$ cat config.mk
export PLATFORM = asap7
export DESIGN_NAME = mem_arbiter
export DESIGN_NICKNAME = d
export VERILOG_FILES = /design/src/rtl/mem_arbiter.sv
export SDC_FILE = /design/constraint.sdc
export NUM_CORES = 1
export LEC_CHECK = 0
export BUFFER_PORTS_ARGS = -buffer_cell BUFx2_ASAP7_75t_R
export CAP_MARGIN = 10
export CORE_MARGIN = 1
export CORE_UTILIZATION = 30
export CORNER = TC
export CTS_CLUSTER_SIZE = 20
export DETAILED_ROUTE_END_ITERATION = 12
export PLACE_DENSITY = 0.89
export SYNTH_ARGS = -nofsm -noshare
export SYNTH_HDL_FRONTEND = slang
export SYNTH_SLANG_ARGS = --single-unit
$ cat constraint.sdc
# times in ps, capacitances in fF
create_clock -name clk -period 190 [get_ports clk]
set_input_delay 19 -clock clk [delete_from_list [all_inputs] [get_ports clk]]
set_output_delay 19 -clock clk [all_outputs]
set_load 0.5 [all_outputs]
$ cat src/rtl/mem_arbiter.sv
// mem_arbiter: shares a single-port memory between instruction fetch and
// load/store, data-first with a starvation guard for fetch, and routes read
// data back to the owning requester after MEM_LAT cycles.
module mem_arbiter #(
  parameter int MEM_LAT    = 1,
  parameter int STARVE_MAX = 4
) (
  input  logic        clk,
  input  logic        reset,
  input  logic        i_req,
  input  logic [29:0] i_addr,
  output logic        i_gnt,
  output logic        i_rvalid,
  output logic [31:0] i_rdata,
  input  logic        d_req,
  input  logic        d_we,
  input  logic [29:0] d_addr,
  input  logic [31:0] d_wdata,
  input  logic [3:0]  d_be,
  output logic        d_gnt,
  output logic        d_rvalid,
  output logic [31:0] d_rdata,
  output logic        m_en,
  output logic        m_we,
  output logic [29:0] m_addr,
  output logic [31:0] m_wdata,
  output logic [3:0]  m_be,
  input  logic [31:0] m_rdata
);

  localparam int LAST = MEM_LAT - 1;

  logic [3:0]         starve_cnt;
  logic               rst_q;
  logic               blocked;
  logic               force_i;
  logic               rd_acc;
  logic [MEM_LAT-1:0] tag_v;
  logic [MEM_LAT-1:0] tag_d;

  // Grants are held off in the reset cycle and the cycle right after it.
  assign blocked = reset | rst_q;
  assign force_i = (starve_cnt == 4'(STARVE_MAX));
  assign rd_acc  = i_gnt | (d_gnt & ~d_we);

  // Grant selection: data first unless fetch has starved long enough.
  always_comb begin
    i_gnt = 1'b0;
    d_gnt = 1'b0;
    if (!blocked) begin
      if (i_req && (force_i || !d_req)) begin
        i_gnt = 1'b1;
      end else if (d_req) begin
        d_gnt = 1'b1;
      end
    end
  end

  // Drive the memory port from the winning requester.
  always_comb begin
    m_en    = 1'b0;
    m_we    = 1'b0;
    m_addr  = '0;
    m_wdata = '0;
    m_be    = '0;
    if (i_gnt) begin
      m_en   = 1'b1;
      m_addr = i_addr;
      m_be   = 4'b1111;
    end else if (d_gnt) begin
      m_en    = 1'b1;
      m_we    = d_we;
      m_addr  = d_addr;
      m_wdata = d_wdata;
      m_be    = d_be;
    end
  end

  // Remember that reset was asserted last cycle.
  always_ff @(posedge clk) begin
    rst_q <= reset;
  end

  // Count consecutive denied fetch cycles, saturating at STARVE_MAX.
  always_ff @(posedge clk) begin
    if (reset) begin
      starve_cnt <= 4'd0;
    end else if (i_req && !i_gnt) begin
      if (!force_i) begin
        starve_cnt <= starve_cnt + 4'd1;
      end
    end else begin
      starve_cnt <= 4'd0;
    end
  end

  // Tag pipeline: {valid, owner} per issued read, owner 1 = data.
  always_ff @(posedge clk) begin
    if (reset) begin
      tag_v <= '0;
      tag_d <= '0;
    end else begin
      tag_v[0] <= rd_acc;
      tag_d[0] <= d_gnt;
      for (int s = 1; s < MEM_LAT; s++) begin
        tag_v[s] <= tag_v[s-1];
        tag_d[s] <= tag_d[s-1];
      end
    end
  end

  assign i_rvalid = ~reset & tag_v[LAST] & ~tag_d[LAST];
  assign d_rvalid = ~reset & tag_v[LAST] &  tag_d[LAST];
  assign i_rdata  = m_rdata;
  assign d_rdata  = m_rdata;

endmodule
Yosys cells after proc, flatten, opt, wreduce, memory -nomap -nowiden
Cells that the tools add are included.
{"block": "totals", "ff_bits": 7, "inputBits": 133, "elab_cells": 37}
{"block": "classes", "addsub": 1, "n_eq_ne": 1, "muxes": 15, "bitwise_logic": 10, "n_reduce_logical": 6}
{"cell": "two-way mux 32 bit", "count": 2}
{"cell": "two-way mux 30 bit", "count": 2}
{"cell": "two-way mux 1 bit", "count": 9}
{"cell": "two-way mux 4 bit", "count": 2}
{"cell": "adder 4 x 1 -> 4 bit (second input constant)", "count": 1}
{"cell": "bitwise AND 1 bit", "count": 4}
{"cell": "equality test 4 x 3 -> 1 bit (second input constant)", "count": 1}
{"cell": "inverter 1 bit", "count": 4}
{"cell": "logical AND 1 bit", "count": 2}
{"cell": "logical NOT 1 bit", "count": 2}
{"cell": "bitwise OR 1 bit", "count": 2}
{"cell": "OR reduction 2 bit", "count": 1}
{"cell": "logical OR 1 bit", "count": 1}

Depth between registers and ports, before layout
Gate-level depths: netlist of run 1.
{"block": "depth", "depth_word": 9, "mapped_depth": 6, "ltp_nobuf": 4}

Least setup slack after synthesis of run 1
No wires, ideal clock.
{"block": "synth_timing", "kind": "register to output", "startpoint": "reg starve_cnt[1]", "endpoint": "out m_addr[17]", "arrival_time_ps": 199.7, "t_required_ps": 171.0, "path_slack_ps": -28.7, "stages_incl_launch_ff": 6, "path_buffers": 1, "path_cell_list": "DFFHQNx1 AND2x2 AO31x2 BUFx2 AO32x1 AND2x2"}
{"block": "synth_between", "elab_chain_cells": 7, "elab_cells_between_ends": 9, "classes_between": "eq/ne (1); mux (6); reduce/logical (2)"}
{"element": "from (decl)", "line_no": "33", "rtl": "logic [3:0] starve_cnt;"}
{"element": "from (signal assigned)", "line_no": "90", "rtl": "starve_cnt <= starve_cnt + 4'd1;"}
{"element": "equality test 4 x 3 -> 1 bit *", "line_no": "43", "rtl": "assign force_i = (starve_cnt == 4'(STARVE_MAX));"}
{"element": "logical OR 1 bit *", "line_no": "51", "rtl": "if (i_req && (force_i || !d_req)) begin"}
{"element": "logical AND 1 bit *", "line_no": "51"}
{"element": "two-way mux 1 bit", "line_no": "51"}
{"element": "two-way mux 1 bit", "line_no": "50", "rtl": "if (!blocked) begin"}
{"element": "two-way mux 30 bit", "line_no": "70", "rtl": "end else if (d_gnt) begin"}
{"element": "two-way mux 30 bit *", "line_no": "66", "rtl": "if (i_gnt) begin"}
{"element": "to (decl)", "line_no": "25", "rtl": "output logic [29:0] m_addr,"}
Every way passes the cells marked *; elsewhere a longest branch is shown, timed or not.

Worst setup path in the final report of run 1
{"block": "layout_timing", "startpoint": "reg starve_cnt[0]", "endpoint": "out m_wdata[5]"}
{"block": "layout_between", "elab_chain_cells": 7, "elab_cells_between_ends": 9, "classes_between": "eq/ne (1); mux (6); reduce/logical (2)"}
{"element": "equality test 4 x 3 -> 1 bit *", "line_no": "43"}
{"element": "logical OR 1 bit *", "line_no": "51"}
{"element": "logical AND 1 bit *", "line_no": "51"}
{"element": "two-way mux 1 bit", "line_no": "51"}
{"element": "two-way mux 1 bit", "line_no": "50"}
{"element": "two-way mux 32 bit", "line_no": "70"}
{"element": "two-way mux 32 bit *", "line_no": "66"}
{"element": "to (decl)", "line_no": "26", "rtl": "output logic [31:0] m_wdata,"}
Marks and branches as above.

==> results of run 1 <==
## metrics by stage
| stage | util [%] | instance area, um^2 |
|---|---|---|
| after floorplan | - | 23.5 |
| after global placement | 42.9 | 32.6 |
| after detailed placement | 42.9 | 32.6 |
| after CTS | 49.2 | 37.4 |
| after global routing | 50.2 | 38.2 |
| final | 50.2 | 38.2 |
## path summary, 6_finish.rpt
check,endpoint,depth (start not counted),from
setup reg to reg,starve_cnt[0]$_SDFFE_PP0N_,6,starve_cnt[1]$_SDFFE_PP0N_
hold / removal,rst_q$_DFF_P_,2,reset
setup / recovery,m_wdata[5],6,starve_cnt[0]$_SDFFE_PP0N_
hold reg to reg,starve_cnt[2]$_SDFFE_PP0N_,3,starve_cnt[1]$_SDFFE_PP0N_
## state kept, by name, summed over array words and instances, names as in the netlist
name,cells
tag_v,1
tag_d,1
starve_cnt,4
rst_q,1
## worst register-to-register path, stage by stage (launching register included)
cell and delay [ps]:
DFFHQNx1 61, AND2x2 28, AO31x2 33, BUFx6f 26
BUFx6f 17, AOI21x1 17, OA211x2 31
## cell type report
| class | count | area share, % |
|---|---|---|
| inverter | 5 | 0.573 |
| tap | 64 | 4.89 |
| multi-input combinational | 133 | 41.3 |
| clock buffer | 4 | 0.764 |
| timing repair buffer | 199 | 47.1 |
| sequential | 7 | 5.35 |
## synthesized netlist by cell type (all sizes together)
| cell | instances |
|---|---|
| AO32 | 30 |
| OA211 | 1 |
| AND2 | 72 |
| AND3 | 5 |
| INV | 5 |
| NOR2 | 1 |
| OA31 | 1 |
| AO31 | 1 |
| OR3 | 3 |
| DFFHQN | 7 |
| OA21 | 6 |
| NAND2 | 3 |
| BUF | 82 |
| XOR2 | 2 |
| AOI21 | 1 |
| OAI21 | 1 |
## kinds of logic after synthesis
group / count (synthesis)
flops: 7
compound gates: 41
xor+xnor: 2
buf+inv: 87
simple gates: 84
## per-layer routing
metal | up-vias | wire (um)
M3 | 243 | 394
M6 | 8 | 12
M1 | 952 | -
M7 | - | 0
M4 | 175 | 96
M5 | 24 | 98
M2 | 1162 | 304
## power by group through the flow
| stage | combinational, mW | clock [mW] | sequential, mW |
|---|---|---|---|
| 2_1_floorplan | 0.0813 | 0 | 0.0471 |
| 3_3_place_gp | 0.115 | 0 | 0.0473 |
| 3_5_place_dp | 0.116 | 0 | 0.0474 |
| 4_1_cts | 0.138 | 0.0395 | 0.0459 |
| 5_1_grt | 0.147 | 0.0416 | 0.0459 |
| 6_report | 0.142 | 0.0387 | 0.0460 |
## what timing repair did
item | 4_1_cts | 5_1_grt
pin swaps | 34 | 37
endpoints found under the hold margin | 1 | 0
setup endpoints to repair | 75 | 75
setup buffers | 4 | 2
gates cloned | 10 | 2
gates resized for setup | 98 | 15
hold buffers | 1 | 0
==> results.md, run 1 <==
- Placed cell count: 390
- ANT nets after route: 0
- Ant. Diodes: 0
- Worst Tran Pin Value: 86.0 ps
- Total chip power: 0.226 mW
- Commonest non-fill, non-tap cells in the layout: 115 x BUFx2, 50 x BUFx3, 37 x AND2x2
- M3 GRT Util: 16.2%
- Grt peak-use layer: M2
- Post-synthesis register bit count: 7
- Number of global-route vias before repair: 2601
- Status: complete, but fails checks
- CP max stage cell: DFFHQNx1
- First-pass GRT wire length: 1350 um
- Combinational share of power: 62.6%
- Row cnt: 32
- CP max stage delay: 55 ps
- FMAX: 3610 MHz
- Worst skew pair latency: 38 ps
- Max Buffers Root-to-Sink: 2
- # DRC: 0
- Synth area leaders: BUFx2 24%, AND2x4 18%, AND2x2 16%, AO32x1 15%, DFFHQNx1 8.7%
- Final Worst Setup Slack: -86.7 ps
- Final hold slack: 2.74 ps
- CP Buf/Inv Count: 2
- # fillers: 417
- Initial core utilization: 30.8%
- Number of port buffers: 172
- Clock root cell: BUFx2
- Syn Area/Cell: 0.106 um^2
- RSZ-0062 raised after global routing: yes
- HPWL Detailed: 673 um
- Final Non-Filler Cells: 412
- Max Cap Viol: 0
- Register area: 2.04 um^2
- Fin Clk Skew: 2.27 ps
- CP cell instances: BUFx3, NAND2x2, OR3x2, AND3x4, AND2x4, BUFx6f
- Cell Pwr Density: 5930 mW/mm^2
- Die span in y: 10.8 um
- TNS Setup: -5801 ps
- Vias per Instance: 6.22
- CTS tree: built
- M2 usage: 18.1%
- Slew headroom: 73.1%
- Grt total ovfl: 0
- Cell variety after synth: 21
- Clock Power Share: 17.1%
- Largest family of logic cells by synthesized area: simple AND/OR/NAND/NOR gates
- Final Hold Viols: 0
- Via Count: 2564
- Peak VDD IR: 0.00150 V
- Simple-Gate Fraction of Synth Area: 39.4%
- M4 usage: 2.98%
- Most common cell after layout, fill and taps aside: BUFx2
- Static Leakage: 48.5 nW
- Internal power: 0.158 mW
- Crit path capture type: primary output
- CTS Sinks: 7
- Die ar.: 117 um^2
- Fin nets: 482
- Worst Path Required: 171 ps
- Setup slack at placement: -56.0 ps
- Synth top area share: 24.0%
- Worst min path class: in2reg
- Die Width: 10.8 um
- Synth area leader: BUFx2
- Worst Path Arrival: 258 ps
- I/O pin cnt: 269
- Compound-Gate Fraction of Synth Area: 21.0%
- R2R Setup Slk: -33 ps
- Initial DRC Count: 62
- Largest net degree at the start of global routing: 35
- Area growth syn-to-layout: 63.2%
- Sequential share of power: 20.3%
- Critical path's top delay family: simple AND/OR/NAND/NOR gates
- Finish-stage setup viols: 75
- Seq/Total Area, Yosys: 8.72%
- Post-synth net total: 354
- Slew Limit Fails: 0
- DR WL/cell: 2.20 um
- Post-synthesis xor/xnor area fraction: 1.37%
- Share of cells above drive strength 1: 84.8%
- Total Routing Usage GR: 8.89%
- Yosys warnings: 1
- Pre-antenna DRT Iters: 4
- Sw Share: 30.0%
- Multi-input gate area: 15.8 um^2
- Crit start category: flip-flop
- Critical path class: reg2out
- CTS buffer count: 3
- Failing checks: negative setup slack
- Final period util: 146%
- Clk pin slew, worst setup/hold paths: 17 ps
- Routability Congestion: 0.566
- Post-synthesis adder-cell area fraction: 0%
- H-tree depth: 1
- Syn Inst Count: 221
- Psw: 0.0680 mW
- Core box area: 76.0 um^2
- Worst Path Max Fanout: 8
- Final wirelength: 906 um
- Post-Synthesis Cell Area: 23.4 um^2
- Fin crit period: 277 ps
No activity file was read; power rests on OpenSTA's default activity.
==> run 2, diff against run 1 <==
--- a/config.mk
+++ b/config.mk
@@ -7,6 +7,7 @@
 export LEC_CHECK = 0
 export BUFFER_PORTS_ARGS = -buffer_cell BUFx2_ASAP7_75t_R
 export CAP_MARGIN = 10
+export CORE_ASPECT_RATIO = 1.5
 export CORE_MARGIN = 1
 export CORE_UTILIZATION = 30
 export CORNER = TC
==> results.md, run 2 (synthesis gave the netlist of run 1 again) <==
- Fin nets: 483 (+0.21%)
- Share of cells above drive strength 1: 84.5% (-0.24 points)
- Via Count: 2472 (-3.6%)
- Internal power: 0.155 mW (-1.9%)
- Slew headroom: 75.3% (+2.2 points)
- Routability Congestion: 0.551 (-2.6%)
- TNS Setup: -5478 ps (+323 ps)
- HPWL Detailed: 637 um (-5.3%)
- Core box area: 75.6 um^2 (-0.56%)
- # DRC: 0 (unchanged)
- WL M2: 230 um (-24%)
- Row cnt: 39 (+22%)
- Setup slack at placement: -39.7 ps (+16.3 ps)
- Ant. Diodes: 0 (unchanged)
- Worst Path Required: 171 ps (about the same)
- Worst Path Max Fanout: 10 (+2)
- Worst Tran Pin Value: 78.9 ps (-7.08 ps)
- Finish-stage setup viols: 75 (unchanged)
- Number of global-route vias before repair: 2597 (-0.15%)
- Top reg by flops: starve_cnt
- Multi-input gate area: 14.5 um^2 (-8.0%)
- Sw Share: 28.8% (-1.3 points)
- Static Leakage: 45.6 nW (-6.0%)
- Crit start category: flip-flop
- DR WL/cell: 1.79 um (-19%)
- Area growth syn-to-layout: 59.3%
- Grt total ovfl: 0 (unchanged)
- M4 WL: 116 um (+21%)
- Largest net degree at the start of global routing: 35 (unchanged)
- Core Util, Final: 49.3% (-0.93 points)
- ANT nets after route: 0 (unchanged)
- Failing checks: negative setup slack
- First-pass GRT wire length: 1170 um (-13%)
- Initial DRC Count: 45 (-27%)
- Combinational share of power: 61.9% (-0.7 points)
- Vias per Instance: 5.79 (-7.0%)
- Worst min path class: in2reg
- Max Cap Viol: 0 (unchanged)
- Final Worst Setup Slack: -82.3 ps (+4.41 ps)
- H-tree depth: 1 (unchanged)
- CTS Hold Bufs: 0 (-1)
- Crit path capture type: primary output
- Final Hold Viols: 0 (unchanged)
- Max Buffers Root-to-Sink: 2 (unchanged)
- RSZ-0062 raised after global routing: yes
- Total Routing Usage GR: 7.57% (-1.3 points)
- Commonest non-fill, non-tap cells in the layout: 126 x BUFx2, 55 x BUFx3, 42 x AND2x2
- Pre-antenna DRT Iters: 4 (unchanged)
- Most common cell after layout, fill and taps aside: BUFx2
- I/O pin cnt: 269 (unchanged)
- Final hold slack: 3.35 ps (+0.607 ps)
- Slew Limit Fails: 0 (unchanged)
- CTS buffer count: 3 (unchanged)
- Die ar.: 118 um^2 (+0.64%)
- Fin crit period: 272 ps (-4.41 ps)
- Psw: 0.0627 mW (-7.8%)
- Critical path class: reg2out
- Final period util: 143% (-2.3 points)
- Worst skew pair latency: 37 ps (about the same)
- Clk pin slew, worst setup/hold paths: 15 ps (about the same)
- Clock root cell: BUFx2
- FMAX: 3670 MHz (+1.6%)
- Largest register FFs: 4 (unchanged)
- Sequential share of power: 21.1% (+0.8 points)
- Peak VDD IR: 0.00184 V (+23%)
- Fin Clk Skew: 2.01 ps (-0.268 ps)
- CTS tree: built
- Final Non-Filler Cells: 427 (+3.6%)
- DR WL M3: 341 um (-13%)
- Die span in y: 12.8 um (+18%)
- Status: complete, but fails checks
- Placed cell count: 412 (+5.6%)
- Final wirelength: 763 um (-16%)
- Worst Path Arrival: 253 ps (-4 ps)
- CTS Sinks: 7 (unchanged)
- Clock Power Share: 17.0% (about the same)
- Die Width: 9.21 um (-15%)
- Initial core utilization: 30.9% (+0.17 points)
- Register area: 2.04 um^2 (unchanged)
- Number of port buffers: 172 (unchanged)
- Cell Pwr Density: 5850 mW/mm^2 (-1.3%)
- # fillers: 370 (-11%)
run 2: changes by cell type in the layout (fill, tap and decap cells not counted), moves of 2 or more:
cell and change:
AND2x2 +5, AND2x4 -6, AND3x2 -2, AND3x4 -3, BUFx2 +11, BUFx3 +5
BUFx4 -3, BUFx6f -5
run 2: path summary, 6_finish.rpt:
| kind | cells after the start | to | start | slack, ps |
|---|---|---|---|---|
| setup / recovery | 6 | m_addr[20] | starve_cnt[1]$_SDFFE_PP0N_ | -82 |
| hold / removal | 2 | rst_q$_DFF_P_ | reset | 3 |
| setup reg to reg | 6 | starve_cnt[0]$_SDFFE_PP0N_ | starve_cnt[3]$_SDFFE_PP0N_ | -33 |
| hold reg to reg | 3 | starve_cnt[2]$_SDFFE_PP0N_ | starve_cnt[1]$_SDFFE_PP0N_ | 92 |
run 2: timing repair:
action | 4_1_cts | 5_1_grt
gates resized for setup | 74 | 5
setup endpoints to repair | 74 | 75
endpoints found under the hold margin | 0 | 0
setup buffers | 7 | 2
cloned | 2 | 0
pin swaps | 2 | 3
run 2: area by class of cell:
class	count	share of cell area, %
timing repair buffer	206	48.1
multi-input combinational	127	38.9
tap	78	6.10
sequential	7	5.48
clock buffer	4	0.782
inverter	5	0.587
run 2: critical path: stages, from the launching register on:
cell	delay (ps)
DFFHQNx1	60
NAND2x1	26
OA31x2	41
BUFx6f	23
AO32x1	27
AND2x2	21
BUFx3	15
run 2: power groups by stage:
stage                     combinational (mW)  clock [mW]  sequential (mW)
after floorplan                       0.0813           0           0.0471
after global placement                 0.118           0           0.0472
after detailed placement               0.120           0           0.0473
after CTS                              0.133      0.0377           0.0459
after global routing                   0.141      0.0399           0.0459
final                                  0.135      0.0371           0.0460
run 2: layer usage:
layer | track usage, % | vias to the layer above | share of wire (%)
M1 | - | 943 | -
M2 | 13.1 | 1121 | 30
M3 | 15.3 | 255 | 45
M4 | 4.41 | 138 | 15
M5 | 4.23 | 15 | 9.6
M6 | 0.321 | 0 | 0.26
M7 | 0 | - | 0
run 2: stage by stage:
stage	total power, mW	instance area, um^2
3_5_place_dp	0.167	34.0
3_3_place_gp	0.165	34.0
6_report	0.218	37.3
2_1_floorplan	0.128	23.5
4_1_cts	0.217	37.0
5_1_grt	0.227	37.3
==> run 3, diff against run 2 <==
--- a/config.mk
+++ b/config.mk
@@ -7,7 +7,6 @@
 export LEC_CHECK = 0
 export BUFFER_PORTS_ARGS = -buffer_cell BUFx2_ASAP7_75t_R
 export CAP_MARGIN = 10
-export CORE_ASPECT_RATIO = 1.5
 export CORE_MARGIN = 1
 export CORE_UTILIZATION = 30
 export CORNER = TC
@@ -17,3 +16,4 @@
 export SYNTH_ARGS = -nofsm -noshare
 export SYNTH_HDL_FRONTEND = slang
 export SYNTH_SLANG_ARGS = --single-unit
+export TNS_END_PERCENT = 50
==> results.md, run 3 (synthesis gave the netlist of run 1 again) <==
- Fin nets: 469 (-2.9%)
- Final period util: 144% (+0.39 points)
- Initial DRC Count: 33 (-27%)
- Critical path's top delay family: simple AND/OR/NAND/NOR gates
- CTS tree: built
- Worst Path Max Fanout: 13 (+3)
- CP Buf/Inv Count: 2 (unchanged)
- First-pass GRT wire length: 1220 um (+3.8%)
- I/O pin cnt: 269 (unchanged)
- CP max stage delay: 61 ps (about the same)
- CTS Sinks: 7 (unchanged)
- Row cnt: 32 (-18%)
- Cell Pwr Density: 5890 mW/mm^2 (+0.60%)
- Pre-antenna DRT Iters: 4 (unchanged)
- Max Cap Viol: 0 (unchanged)
- Critical path class: reg2out
- Placed cell count: 393 (-4.6%)
- Via Count: 2477 (+0.20%)
- Final wirelength: 800 um (+4.8%)
- Clock Power Share: 17.0% (about the same)
- Area growth syn-to-layout: 56.6%
- RSZ-0062 raised after global routing: yes
- Fin Clk Skew: 1.67 ps (-0.339 ps)
- Finish-stage setup viols: 75 (unchanged)
- ANT nets after route: 0 (unchanged)
- Worst Path Arrival: 254 ps (about the same)
- Worst Tran Pin Value: 88.7 ps (+9.76 ps)
- Worst min path class: in2reg
- Number of global-route vias before repair: 2436 (-6.2%)
- # DRC: 0 (unchanged)
- Clk pin slew, worst setup/hold paths: 15 ps (about the same)
- Die Width: 10.8 um (+18%)
- Largest register FFs: 4 (unchanged)
- Initial core utilization: 30.8% (-0.17 points)
- Worst skew pair latency: 37 ps (about the same)
- Ant. Diodes: 0 (unchanged)
- FMAX: 3660 MHz (-0.27%)
- Internal power: 0.154 mW (-0.99%)
- Final hold slack: 4.04 ps (+0.687 ps)
- Final Worst Setup Slack: -83.0 ps (-0.748 ps)
- Static Leakage: 47.1 nW (+3.4%)
- Core Util, Final: 48.2% (-1.1 points)
- Final Non-Filler Cells: 399 (-6.6%)
- Die ar.: 117 um^2 (-0.63%)
- Crit start category: flip-flop
- Slew headroom: 72.3% (-3.0 points)
- Routability Congestion: 0.586 (+6.3%)
- Placed Area: 33.0 um^2 (-2.8%)
- CTS buffer count: 3 (unchanged)
- Slew Limit Fails: 0 (unchanged)
- Grt total ovfl: 0 (unchanged)
- CP cell instances: NAND2x1, OR3x1, AND3x4, BUFx12f, AND2x4, BUFx6f
- CP max stage cell: DFFHQNx1
- Status: complete, but fails checks
- Sequential share of power: 21.3% (+0.2 points)
- Largest net degree at the start of global routing: 39 (+11%)
- Combinational share of power: 61.6% (-0.3 points)
- Clock root cell: BUFx2
- HPWL Detailed: 671 um (+5.3%)
- Commonest non-fill, non-tap cells in the layout: 116 x BUFx2, 47 x BUFx3, 41 x AND2x2
- Failing checks: negative setup slack
- Final instance area: 36.7 um^2 (-1.6%)
- Most common cell after layout, fill and taps aside: BUFx2
- Final Hold Viols: 0 (unchanged)
- Worst Path Required: 171 ps (about the same)
- Peak VDD IR: 0.00196 V (+6.1%)
- Max Buffers Root-to-Sink: 2 (unchanged)
- Crit path capture type: primary output
- DR WL/cell: 2.01 um (+12%)
- Fin crit period: 273 ps (+0.748 ps)
- Core box area: 76.0 um^2 (+0.56%)
- Top reg by flops: starve_cnt
- Die span in y: 10.8 um (-15%)
- Sw Share: 28.7% (-0.048 points)
- H-tree depth: 1 (unchanged)
- Number of port buffers: 172 (unchanged)
- Vias per Instance: 6.21 (+7.2%)
- Psw: 0.0619 mW (-1.2%)
- Total Routing Usage GR: 7.75% (+0.18 points)
- Share of cells above drive strength 1: 83.9% (-0.65 points)
run 3: changes by cell type in the layout (fill, tap and decap cells not counted), sizes merged:
cell / delta
BUF: -14
run 3: stage by stage:
step	TNS (ps)	power (mW)	worst slack, ps
floorplan	-1460	0.128	-24.6
global placement	-2394	0.163	-37.5
detailed placement	-2606	0.165	-40.0
CTS	-5330	0.211	-81.5
global route	-6187	0.224	-92.7
finish	-5387	0.216	-83.0
run 3: repair_timing:
| item | 4_1_cts | 5_1_grt |
|---|---|---|
| setup buffers | 0 | 0 |
| gates resized for setup | 68 | 30 |
| pin swaps | 8 | 22 |
| gates cloned | 0 | 1 |
| hold buffers | 1 | 0 |
| endpoints found under the setup margin | 75 | 75 |
| hold endpoints to repair | 1 | 0 |
run 3: cell type report:
| type | instances | area, um^2 |
|---|---|---|
| sequential | 7 | 2.04 |
| tap | 64 | 1.87 |
| inverter | 5 | 0.219 |
| fill | 389 | 39.4 |
| clock buffer | 4 | 0.292 |
| timing repair buffer | 192 | 17.7 |
| multi-input combinational | 127 | 14.6 |
run 3: power by group through the flow:
stage / Sequential (mW) / Clock [mW] / Combinational, mW
after floorplan: 0.0471 / 0 / 0.0813
after global placement: 0.0472 / 0 / 0.116
after detailed placement: 0.0473 / 0 / 0.117
after CTS: 0.0460 / 0.0371 / 0.128
after global routing: 0.0460 / 0.0392 / 0.139
final: 0.0461 / 0.0368 / 0.133
run 3: worst paths after layout:
| path | cells past startpoint | startpoint | slack (ps) | endpoint |
|---|---|---|---|---|
| setup / recovery | 6 | starve_cnt[1]$_SDFFE_PP0N_ | -83 | m_wdata[12] |
| hold / removal | 2 | reset | 4 | rst_q$_DFF_P_ |
| setup reg to reg | 5 | starve_cnt[0]$_SDFFE_PP0N_ | -13 | starve_cnt[3]$_SDFFE_PP0N_ |
| hold reg to reg | 2 | starve_cnt[3]$_SDFFE_PP0N_ | 90 | starve_cnt[0]$_SDFFE_PP0N_ |
run 3: routing by layer:
layer | track usage (%) | vias up | routed length [um]
M7 | 0 | - | 0
M6 | 1.24 | 0 | 13
M5 | 5.76 | 33 | 103
M4 | 2.94 | 163 | 89
M3 | 13.8 | 249 | 337
M2 | 15.1 | 1117 | 257
M1 | - | 915 | -
